`config.mk`:
```
export PLATFORM = asap7
export DESIGN_NAME = cell_stream_fetch
export DESIGN_NICKNAME = d
export VERILOG_FILES = /design/src/rtl/cell_fetch_pkg.sv /design/src/rtl/sync_fifo.sv /design/src/rtl/cell_stream_fetch.sv
export SDC_FILE = /design/constraint.sdc
export NUM_CORES = 2
export LEC_CHECK = 0
export BUFFER_PORTS_ARGS = -buffer_cell BUFx2_ASAP7_75t_R
export CAP_MARGIN = 10
export CORE_AREA = 1 1 46.1 68.8
export CORNER = BC
export DETAILED_ROUTE_END_ITERATION = 16
export DIE_AREA = 0 0 47.1 69.8
export PLACE_DENSITY = 0.75
export SLEW_MARGIN = 20
export SYNTH_ARGS = -nofsm -noshare
export SYNTH_HDL_FRONTEND = slang
export SYNTH_SLANG_ARGS = --single-unit
```
`constraint.sdc`:
```
# times in ps, capacitances in fF
create_clock -name clk -period 243 [get_ports clk]
set_input_delay 72.9 -clock clk [delete_from_list [all_inputs] [get_ports clk]]
set_output_delay 72.9 -clock clk [all_outputs]
set_load 1 [all_outputs]
```
`src/rtl/cell_fetch_pkg.sv`:
```
// Shared definitions for the cell stream fetcher: FSM states, border flag
// bit positions and the layout of the per-read sideband tag.
// Tag layout (TAG_W bits): {flags[3:0], sof, eof}.
package cell_fetch_pkg;

  typedef enum logic [1:0] {
    ST_IDLE  = 2'd0,
    ST_FETCH = 2'd1,
    ST_DRAIN = 2'd2
  } fetch_state_t;

  // Bit positions inside the 4-bit border flag field
  localparam int FLG_T = 3;
  localparam int FLG_B = 2;
  localparam int FLG_L = 1;
  localparam int FLG_R = 0;

  localparam int TAG_W   = 6;
  localparam int TAG_SOF = 1;
  localparam int TAG_EOF = 0;

  function automatic logic [TAG_W-1:0] pack_tag(input logic top, input logic bottom,
                                                input logic left, input logic right,
                                                input logic sof, input logic eof);
    logic [3:0] flags;
    flags        = '0;
    flags[FLG_T] = top;
    flags[FLG_B] = bottom;
    flags[FLG_L] = left;
    flags[FLG_R] = right;
    return {flags, sof, eof};
  endfunction

endpackage

```
`src/rtl/sync_fifo.sv`:
```
// Synchronous FIFO with the head word visible combinationally on rd_data.
// Latency: a word written at edge N is readable from the cycle after edge N.
// Backpressure: full blocks writes unless a read happens the same cycle.
// Ports: clk/rst (sync, active-high), wr_en/wr_data/full, rd_en/rd_data/empty,
// count = current occupancy.
module sync_fifo #(
  parameter  int WIDTH = 8,
  parameter  int DEPTH = 4,
  localparam int CNT_W = $clog2(DEPTH + 1),
  localparam int PTR_W = (DEPTH > 1) ? $clog2(DEPTH) : 1
) (
  input  logic             clk,
  input  logic             rst,
  input  logic             wr_en,
  input  logic [WIDTH-1:0] wr_data,
  output logic             full,
  input  logic             rd_en,
  output logic [WIDTH-1:0] rd_data,
  output logic             empty,
  output logic [CNT_W-1:0] count
);

  logic [WIDTH-1:0] mem [DEPTH];
  logic [PTR_W-1:0] wr_ptr;
  logic [PTR_W-1:0] rd_ptr;
  logic             do_wr;
  logic             do_rd;

  assign empty   = (count == '0);
  assign full    = (count == CNT_W'(DEPTH));
  assign do_rd   = rd_en && !empty;
  assign do_wr   = wr_en && (!full || do_rd);
  assign rd_data = mem[rd_ptr];

  // Depth need not be a power of two, so pointers wrap explicitly
  function automatic logic [PTR_W-1:0] ptr_inc(input logic [PTR_W-1:0] p);
    return (p == PTR_W'(DEPTH - 1)) ? '0 : p + PTR_W'(1);
  endfunction

  always_ff @(posedge clk) begin
    if (rst) begin
      wr_ptr <= '0;
      rd_ptr <= '0;
      count  <= '0;
    end else begin
      if (do_wr) wr_ptr <= ptr_inc(wr_ptr);
      if (do_rd) rd_ptr <= ptr_inc(rd_ptr);
      if (do_wr && !do_rd)      count <= count + CNT_W'(1);
      else if (do_rd && !do_wr) count <= count - CNT_W'(1);
    end
  end

  // Storage is not reset; validity is tracked by the pointers
  always_ff @(posedge clk) begin
    if (do_wr) mem[wr_ptr] <= wr_data;
  end

endmodule

```
`src/rtl/cell_stream_fetch.sv`:
```
// Streams one frame of cells from the cell cache in raster order, with border flags and SOF/EOF.
// Latency: first cell valid MEM_LAT+1 cycles after start is accepted; 1 cell/cycle sustained.
// Backpressure: reads issue only against free FIFO credits, so fwd_cell_ready_i low stalls issue.
// Ports: start_i/cfg_* frame request; busy_o/done_o status; bwd_* cache read
// (fixed MEM_LAT response); fwd_* cell stream with valid/ready handshake.
module cell_stream_fetch
  import cell_fetch_pkg::*;
#(
  parameter  int CELL_WIDTH   = 768,
  parameter  int CACHE_DEPTH  = 2048,
  parameter  int MAX_ROW_CNUM = 64,
  parameter  int MAX_COL_CNUM = 64,
  parameter  int MEM_LAT      = 2,
  parameter  int FIFO_DEPTH   = MEM_LAT + 1,   // must be >= MEM_LAT+1
  localparam int ADDR_W       = $clog2(CACHE_DEPTH),
  localparam int ROW_W        = $clog2(MAX_ROW_CNUM + 1),
  localparam int COL_W        = $clog2(MAX_COL_CNUM + 1)
) (
  input  logic                  clk,
  input  logic                  rst,
  input  logic                  start_i,
  input  logic [ADDR_W-1:0]     cfg_base_addr_i,
  input  logic [ROW_W-1:0]      cfg_row_cnum_i,
  input  logic [COL_W-1:0]      cfg_col_cnum_i,
  output logic                  busy_o,
  output logic                  done_o,
  output logic [ADDR_W-1:0]     bwd_cell_addr_o,
  output logic                  bwd_cell_rd_vld,
  input  logic [CELL_WIDTH-1:0] bwd_cell_data_i,
  input  logic                  bwd_cell_rd_rdy,
  output logic [CELL_WIDTH-1:0] fwd_cell_data_o,
  output logic [3:0]            fwd_cell_flag_o,
  output logic                  fwd_cell_sof_o,
  output logic                  fwd_cell_eof_o,
  output logic                  fwd_cell_valid_o,
  input  logic                  fwd_cell_ready_i
);

  localparam int FW    = CELL_WIDTH + TAG_W;
  localparam int CNT_W = $clog2(FIFO_DEPTH + 1);
  localparam int IF_W  = $clog2(MEM_LAT + 1);

  fetch_state_t     state;
  logic [ROW_W-1:0] cfg_rows;
  logic [COL_W-1:0] cfg_cols;
  logic [ADDR_W-1:0] addr;
  logic [ROW_W-1:0] row;
  logic [COL_W-1:0] col;

  // Delay line mirroring reads in flight; stage k holds the read issued k+1 cycles ago
  logic [MEM_LAT-1:0] pipe_vld;
  logic [TAG_W-1:0]   pipe_tag [MEM_LAT];
  logic [IF_W-1:0]    inflight;

  logic [FW-1:0]    fifo_head;
  logic [CNT_W-1:0] fifo_count;
  logic             fifo_empty;
  logic             fifo_full;
  logic             push;
  logic             pop;
  logic             issue;
  logic             credit_ok;
  logic             at_top, at_bottom, at_left, at_right, at_last;
  logic [TAG_W-1:0] issue_tag;

  // Sticky: response with no matching read, or a push into a full FIFO.
  // Not a port; observed hierarchically during debug.
  logic             dbg_rdy_err;

  assign at_top    = (row == '0);
  assign at_bottom = (row == cfg_rows - ROW_W'(1));
  assign at_left   = (col == '0);
  assign at_right  = (col == cfg_cols - COL_W'(1));
  assign at_last   = at_bottom && at_right;
  assign issue_tag = pack_tag(at_top, at_bottom, at_left, at_right, at_top && at_left, at_last);

  always_comb begin
    inflight = '0;
    for (int k = 0; k < MEM_LAT; k++) inflight = inflight + IF_W'(pipe_vld[k]);
  end

  // A pop this cycle frees its slot immediately, keeping 1 cell/cycle with ready high
  assign credit_ok = (32'(fifo_count) + 32'(inflight)) < (32'(FIFO_DEPTH) + 32'(pop));
  assign issue     = (state == ST_FETCH) && credit_ok;

  assign bwd_cell_rd_vld = issue;
  assign bwd_cell_addr_o = addr;

  assign push = bwd_cell_rd_rdy && pipe_vld[MEM_LAT-1];
  assign pop  = fwd_cell_valid_o && fwd_cell_ready_i;

  sync_fifo #(
    .WIDTH (FW),
    .DEPTH (FIFO_DEPTH)
  ) u_out_fifo (
    .clk     (clk),
    .rst     (rst),
    .wr_en   (push),
    .wr_data ({bwd_cell_data_i, pipe_tag[MEM_LAT-1]}),
    .full    (fifo_full),
    .rd_en   (pop),
    .rd_data (fifo_head),
    .empty   (fifo_empty),
    .count   (fifo_count)
  );

  assign fwd_cell_valid_o = !fifo_empty;
  assign fwd_cell_data_o  = fifo_head[TAG_W +: CELL_WIDTH];
  assign fwd_cell_flag_o  = fifo_head[TAG_W-1 -: 4];
  assign fwd_cell_sof_o   = fifo_head[TAG_SOF];
  assign fwd_cell_eof_o   = fifo_head[TAG_EOF];

  always_ff @(posedge clk) begin
    for (int k = 0; k < MEM_LAT; k++) begin
      if (k == 0) pipe_tag[k] <= issue_tag;
      else        pipe_tag[k] <= pipe_tag[k-1];
    end
  end

  always_ff @(posedge clk) begin
    if (rst) begin
      state       <= ST_IDLE;
      busy_o      <= 1'b0;
      done_o      <= 1'b0;
      cfg_rows    <= '0;
      cfg_cols    <= '0;
      addr        <= '0;
      row         <= '0;
      col         <= '0;
      pipe_vld    <= '0;
      dbg_rdy_err <= 1'b0;
    end else begin
      done_o <= 1'b0;

      for (int k = 0; k < MEM_LAT; k++) begin
        if (k == 0) pipe_vld[k] <= issue;
        else        pipe_vld[k] <= pipe_vld[k-1];
      end

      if ((bwd_cell_rd_rdy && !pipe_vld[MEM_LAT-1]) || (push && fifo_full && !pop))
        dbg_rdy_err <= 1'b1;

      case (state)
        ST_IDLE: begin
          if (start_i) begin
            if (cfg_row_cnum_i != '0 && cfg_col_cnum_i != '0) begin
              cfg_rows <= cfg_row_cnum_i;
              cfg_cols <= cfg_col_cnum_i;
              addr     <= cfg_base_addr_i;
              row      <= '0;
              col      <= '0;
              busy_o   <= 1'b1;
              state    <= ST_FETCH;
            end else begin
              // Empty frame completes immediately
              done_o <= 1'b1;
            end
          end
        end

        ST_FETCH: begin
          if (issue) begin
            addr <= (addr == ADDR_W'(CACHE_DEPTH - 1)) ? '0 : addr + ADDR_W'(1);
            if (at_right) begin
              col <= '0;
              row <= row + ROW_W'(1);
            end else begin
              col <= col + COL_W'(1);
            end
            if (at_last) state <= ST_DRAIN;
          end
        end

        ST_DRAIN: begin
          // Finish on the handshake that empties the FIFO with nothing left in flight,
          // so done_o lands exactly one cycle after the final cell is taken
          if (pipe_vld == '0 && pop && fifo_count == CNT_W'(1)) begin
            done_o <= 1'b1;
            busy_o <= 1'b0;
            state  <= ST_IDLE;
          end
        end

        default: state <= ST_IDLE;
      endcase
    end
  end

endmodule

```
# == Yosys cells after proc, flatten, opt, wreduce, memory -nomap -nowiden ==
# Memory sizes are Yosys's and may differ from the RTL's. A register that Yosys moved wholly into a read port is not among the register bits.
# Index checks and enable logic that the tools add are counted.
# word_totals
register_bits,51
latchBits,0
ramBits,2334
romBits,0
in_bits,798
out_inout_bits,789
elab_cells,109
memories,2
# memory_table
name,depth,word_bits,read_ports,rd_clocked_by_memory_dff,write_ports,line,source
u_out_fifo.mem,3,774,1,1,1,sync_fifo.sv:23,logic [WIDTH-1:0] mem [DEPTH];
pipe_tag,2,6,2,0,2,cell_stream_fetch.sv:52,logic [TAG_W-1:0] pipe_tag [MEM_LAT];
# op_classes
n_addsub,12
multipliers,0
n_div,0
magnitude_cmp,1
n_eq_ne,15
n_shift,0
n_mux,35
n_bitwise,0
n_reduce_logical,32
# op_table
op,n
$mux W11,4
$mux W7,6
$pmux W7 S2,2
$mux W2,11
$pmux W11 S2,1
$add A7 B1 Y7 const B,2
$eq A7 B7 Y1,2
$logic_not A7 Y1,2
$reduce_bool A7 Y1,2
$sub A7 B1 Y7 const B,2
$logic_and A1 B1 Y1,12
$ne A2 B2 Y1 const B,6
$add A11 B1 Y11 const B,1
$eq A11 B11 Y1 const B,1
$reduce_and A5 Y1,2
$eq A2 B2 Y1 const B,4
$mux W1,8
$reduce_and A4 Y1,2
$add A2 B1 Y2 const B,3
$logic_not A2 Y1,3
$pmux W2 S3,1
$reduce_bool A2 Y1,3
$eq A2 B1 Y1 const B,2
$logic_not A1 Y1,4
other kinds (8),9

# == Logic depth before layout (Yosys ltp) ==
# logic_depth
depth_word,10
mapped_depth,10
mapped_depth_nobuf,9

# == Cells and area by module ==
# Synthesis repeated with hierarchy kept, for this count alone.
# hier_totals
cells_unflattened,12106
hier_area_um2,1529.690
# by_module_without_submodules
module,n_inst,cells_per_inst,area_each_um2,seq_area_each_um2
sync_fifo,1,11742,1483.355,679.428
cell_stream_fetch,1,364,46.335,16.621

# == Least setup slack after synthesis ==
# Ideal clock, no wire load.
# synth_timing
path_kind,in2reg
from,in cfg_row_cnum_i[6]
to,reg col[6]
setup_time_ps,15.0
arrival_time_ps,242.7
t_required_ps,228.0
path_slack_ps,-14.8
stages,8
n_path_buf,2
cell_sequence,OR4x1 -> OA221x2 -> OA21x2 -> NAND2x1 -> BUFx6f -> BUFx12f -> OA211x2 -> AO21x2
# synth_via
elab_chain_cells,4
# synth_lines
item,line,source
from (decl),cell_stream_fetch.sv:23,"input logic [ROW_W-1:0] cfg_row_cnum_i,"
$reduce_bool A7 Y1,cell_stream_fetch.sv:146,if (cfg_row_cnum_i != '0 && cfg_col_cnum_i != '0) begin
$logic_and A1 B1 Y1,cell_stream_fetch.sv:146,
$ne A2 B2 Y1 (no line),--,
$reduce_and A4 Y1 (no line),--,
to (signal assigned),cell_stream_fetch.sv:168,col <= col + COL_W'(1);
to (decl),cell_stream_fetch.sv:48,logic [COL_W-1:0] col;
# No other way between the ends.
# A chain may end at the register's enable or synchronous reset.

==> flow_metrics.tcl <==
set metrics [dict create \
    outcome "finished, violations left" \
    violations "setup timing" \
    initial_utilization 0.499 \
    max-vdd-ir-drop_v 0.0114 \
    crit_slowest_cell "DFFHQNx3" \
    drt_iter0_markers 2478 \
    worstMarginPinSlew_ps 109 \
    final-setup-viol-count 2356 \
    r2r_slack_ps -24 \
    drc 0 \
    grt_pass1_vias 111000 \
    grt.total_usage 0.149 \
    dr_total_vias 122000 \
    numPortBuffers 1586 \
    synth_seq_cells 2387 \
    cts_tree "built" \
    final_util 0.635 \
    multi_input_area_um2 717 \
    path_clk_slew_ps 24 \
    ant_nets 0 \
    grt_pass1_wl_mm 62.5 \
    avgRoutedWirePerCell_um 2.52 \
    clockBufferDepth 3 \
    layout_min_cycle_time_ps 391 \
    crit_family "buffers and inverters" \
    detailed_place.area_um2 1660 \
    gp_congestion 0.613 \
    core_um2 3040 \
    mostFrequentLayoutCell "BUFx2" \
    max_freq_ghz 2.56 \
    p_leak_nw 1290 \
    drive_gt1_frac 0.414 \
    overflow 0 \
    grt_max_degree 48 \
    fin_nets 17000 \
    drt-vias-per-instance 7.17 \
    antenna_cells 0 \
    mostFrequentLayoutCells "BUFx2, AO21x1, DFFHQNx1" \
    postSynthCellCount 12100 \
    slew_headroom 0.661 \
    skew_ps 15.2 \
    cts_buffers 111 \
    crit_chain "BUFx12f, BUFx6f, BUFx12f, BUFx6f, NAND2x1, OA21x2, AO21x1, BUFx2" \
    cp.buffers_inverters 5 \
    worst-endpoint-arrival_ps 318 \
    final_area_um2 1930 \
    fin_crit_sh 1.61 \
    clock_latency_ps 96 \
    netlist-cell-type-count 39 \
    fill_cells 13800 \
    cp_slowest_stage_delay_ps 58 \
    postSynthAreaPerCell_um2 0.125 \
    pin_count 1587 \
    critPathKind "reg2out" \
    cp.required_ps 170 \
    die_area_um2 3290 \
    regArea_um2 696 \
    htree_levels 3 \
    hold_viol 0 \
    wl_mm 42.7 \
    drv_slew 0 \
    hpwl_mm 30.0 \
    start_kind "register" \
    netlist_area_um2 1520 \
    syn-num-nets 12900 \
    critPathCaptureType "output port" \
    row_count 250 \
    timing.final.ws_setup_ps -148 \
    dieHeight_um 69.8 \
    area_growth_pct 27.1 \
    p_per_area_nw_per_um2 22400 \
    min_path_type "in2reg" \
    drv_cap 0 \
    clockRootBuffer "BUFx16f" \
    first_pass_iters 4 \
    synth_warnings 1 \
    cts.sinks 2387 \
    ys_seq_area_frac 0.459 \
    die_x_um 47.1 \
    critPathMaxFanout 17 \
    rsz0062_at_grt "true" \
]
cells in the mapped netlist:
cell | instances | area (um2)
AND2x2 | 795 | 69.5
AND2x4 | 1 | 0.146
AND3x1 | 22 | 1.92
AND3x4 | 1 | 0.204
AND4x1 | 10 | 1.02
AND5x1 | 3 | 0.350
AO21x1 | 3107 | 272
AO21x2 | 1 | 0.102
AO221x1 | 9 | 1.31
AO22x1 | 2 | 0.262
AO32x1 | 1 | 0.117
AO32x2 | 2 | 0.262
AOI211x1 | 3 | 0.525
AOI21x1 | 19 | 2.22
BUFx12f | 1 | 0.262
BUFx2 | 664 | 48.4
BUFx3 | 186 | 16.3
BUFx4f | 23 | 2.68
BUFx6f | 9 | 1.31
DFFHQNx1 | 2387 | 696
FAx1 | 1 | 0.204
INVx1 | 835 | 36.5
INVx2 | 1 | 0.0583
NAND2x1 | 802 | 70.2
NAND3x1 | 2 | 0.321
NOR2x1 | 2323 | 203
NOR3x1 | 1 | 0.160
OA211x2 | 23 | 2.68
OA21x2 | 796 | 81.2
OA221x2 | 1 | 0.233
OA31x2 | 1 | 0.219
OAI21x1 | 9 | 1.05
OAI22x1 | 1 | 0.146
OR2x2 | 9 | 0.787
OR3x1 | 25 | 2.19
OR4x1 | 8 | 0.816
OR5x1 | 2 | 0.233
XNOR2x2 | 15 | 2.41
XOR2x2 | 4 | 0.642
registers in the layout, summed over array words and instances (netlist names), 2 cells and up, named ones only:
| name | flops |
|---|---|
| state | 2 |
| col | 7 |
| bwd_cell_addr_o | 11 |
| pipe_vld | 2 |
| u_out_fifo.rd_ptr | 2 |
| u_out_fifo.count | 2 |
| u_out_fifo.wr_ptr | 2 |
| row | 7 |
| cfg_rows | 7 |
| pipe_tag | 12 |
| cfg_cols | 7 |
| u_out_fifo.mem | 2322 |
cell families after synthesis:
kind of cell               synth area share
and+or+nand+nor                       0.231
adders and majority gates          0.000134
xor gates and xnor gates            0.00201
DFF                                   0.459
buffers and inverters                0.0695
AOI/OAI and AO/OA                     0.239
worst register-to-register path, stage delays in order (launching register included):
cell      delay, ps
DFFHQNx1         41
BUFx3            19
OR3x1            21
AND3x4           24
AND3x4           29
BUFx6f           21
BUFx3            64
NOR2x1           19
AO21x1           15
final cells by class:
| class | count | area share |
|---|---|---|
| Clock inverter | 34 | 0.00270 |
| Inverter | 836 | 0.0190 |
| Tap cell | 626 | 0.00946 |
| Sequential cell | 2387 | 0.361 |
| Multi-Input combinational cell | 7999 | 0.372 |
| Timing Repair Buffer | 4892 | 0.205 |
| Clock buffer | 173 | 0.0317 |
power breakdown:
| part | total [mW] | switching (mW) | internal [mW] | leakage [nW] |
|---|---|---|---|---|
| registers | 19.1 | 1.42 | 17.7 | 355 |
| clock network | 13.0 | 5.39 | 7.66 | 65.5 |
| logic | 11.0 | 4.33 | 6.67 | 870 |
| total | 43.2 | 11.1 | 32.1 | 1290 |
worst paths after layout:
path,startpoint,to,cells after the start
setup / recovery,register,fwd_cell_data_o[656],8
hold / removal,bwd_cell_data_i[638],u_out_fifo.mem[1][644]$_DFFE_PP_,4
setup reg to reg,u_out_fifo.count[0]$_SDFFE_PP0P_,u_out_fifo.mem[2][585]$_DFFE_PP_,8
hold reg to reg,pipe_tag[0][4]$_DFF_P_,pipe_tag[0][10]$_DFF_P_,1
per-layer routing:
metal / part of all wire / vias up / track usage / wire, um
M2: 0.31 / 64400 / 0.306 / 13200
M7: 0.00051 / - / 0.000550 / 22
M6: 0.00012 / 8 / 0 / 5
M3: 0.49 / 8693 / 0.314 / 20900
M5: 0.054 / 18 / 0.0494 / 2320
M1: - / 47100 / - / -
M4: 0.15 / 1362 / 0.0600 / 6380
through the flow:
| stage | worst slack (ps) | TNS (ps) | cells | hold slack, ps | power [mW] |
|---|---|---|---|---|---|
| 2_1_floorplan | -14.4 | -114 | 12100 | 28.2 | 26.3 |
| 3_3_place_gp | -47.1 | -91095 | 14100 | 28.2 | 29.4 |
| 3_5_place_dp | -47.4 | -93014 | 14100 | 28.6 | 29.5 |
| 4_1_cts | -165 | -138984 | 16900 | 0.00380 | 43.2 |
| 5_1_grt | -161 | -131614 | 16900 | 10.9 | 44.1 |
| 6_report | -148 | -108116 | 16900 | 18.0 | 43.2 |
timing repair:
item,CTS,global route
hold buffers,2617,0
gates cloned,2,18
gates resized for setup,53,59
endpoints found under the setup margin,2794,2857
setup buffers,2,15
pin swaps,0,0
endpoints found under the hold margin,2344,0
Note: power is estimated with default switching activity, not from simulation.
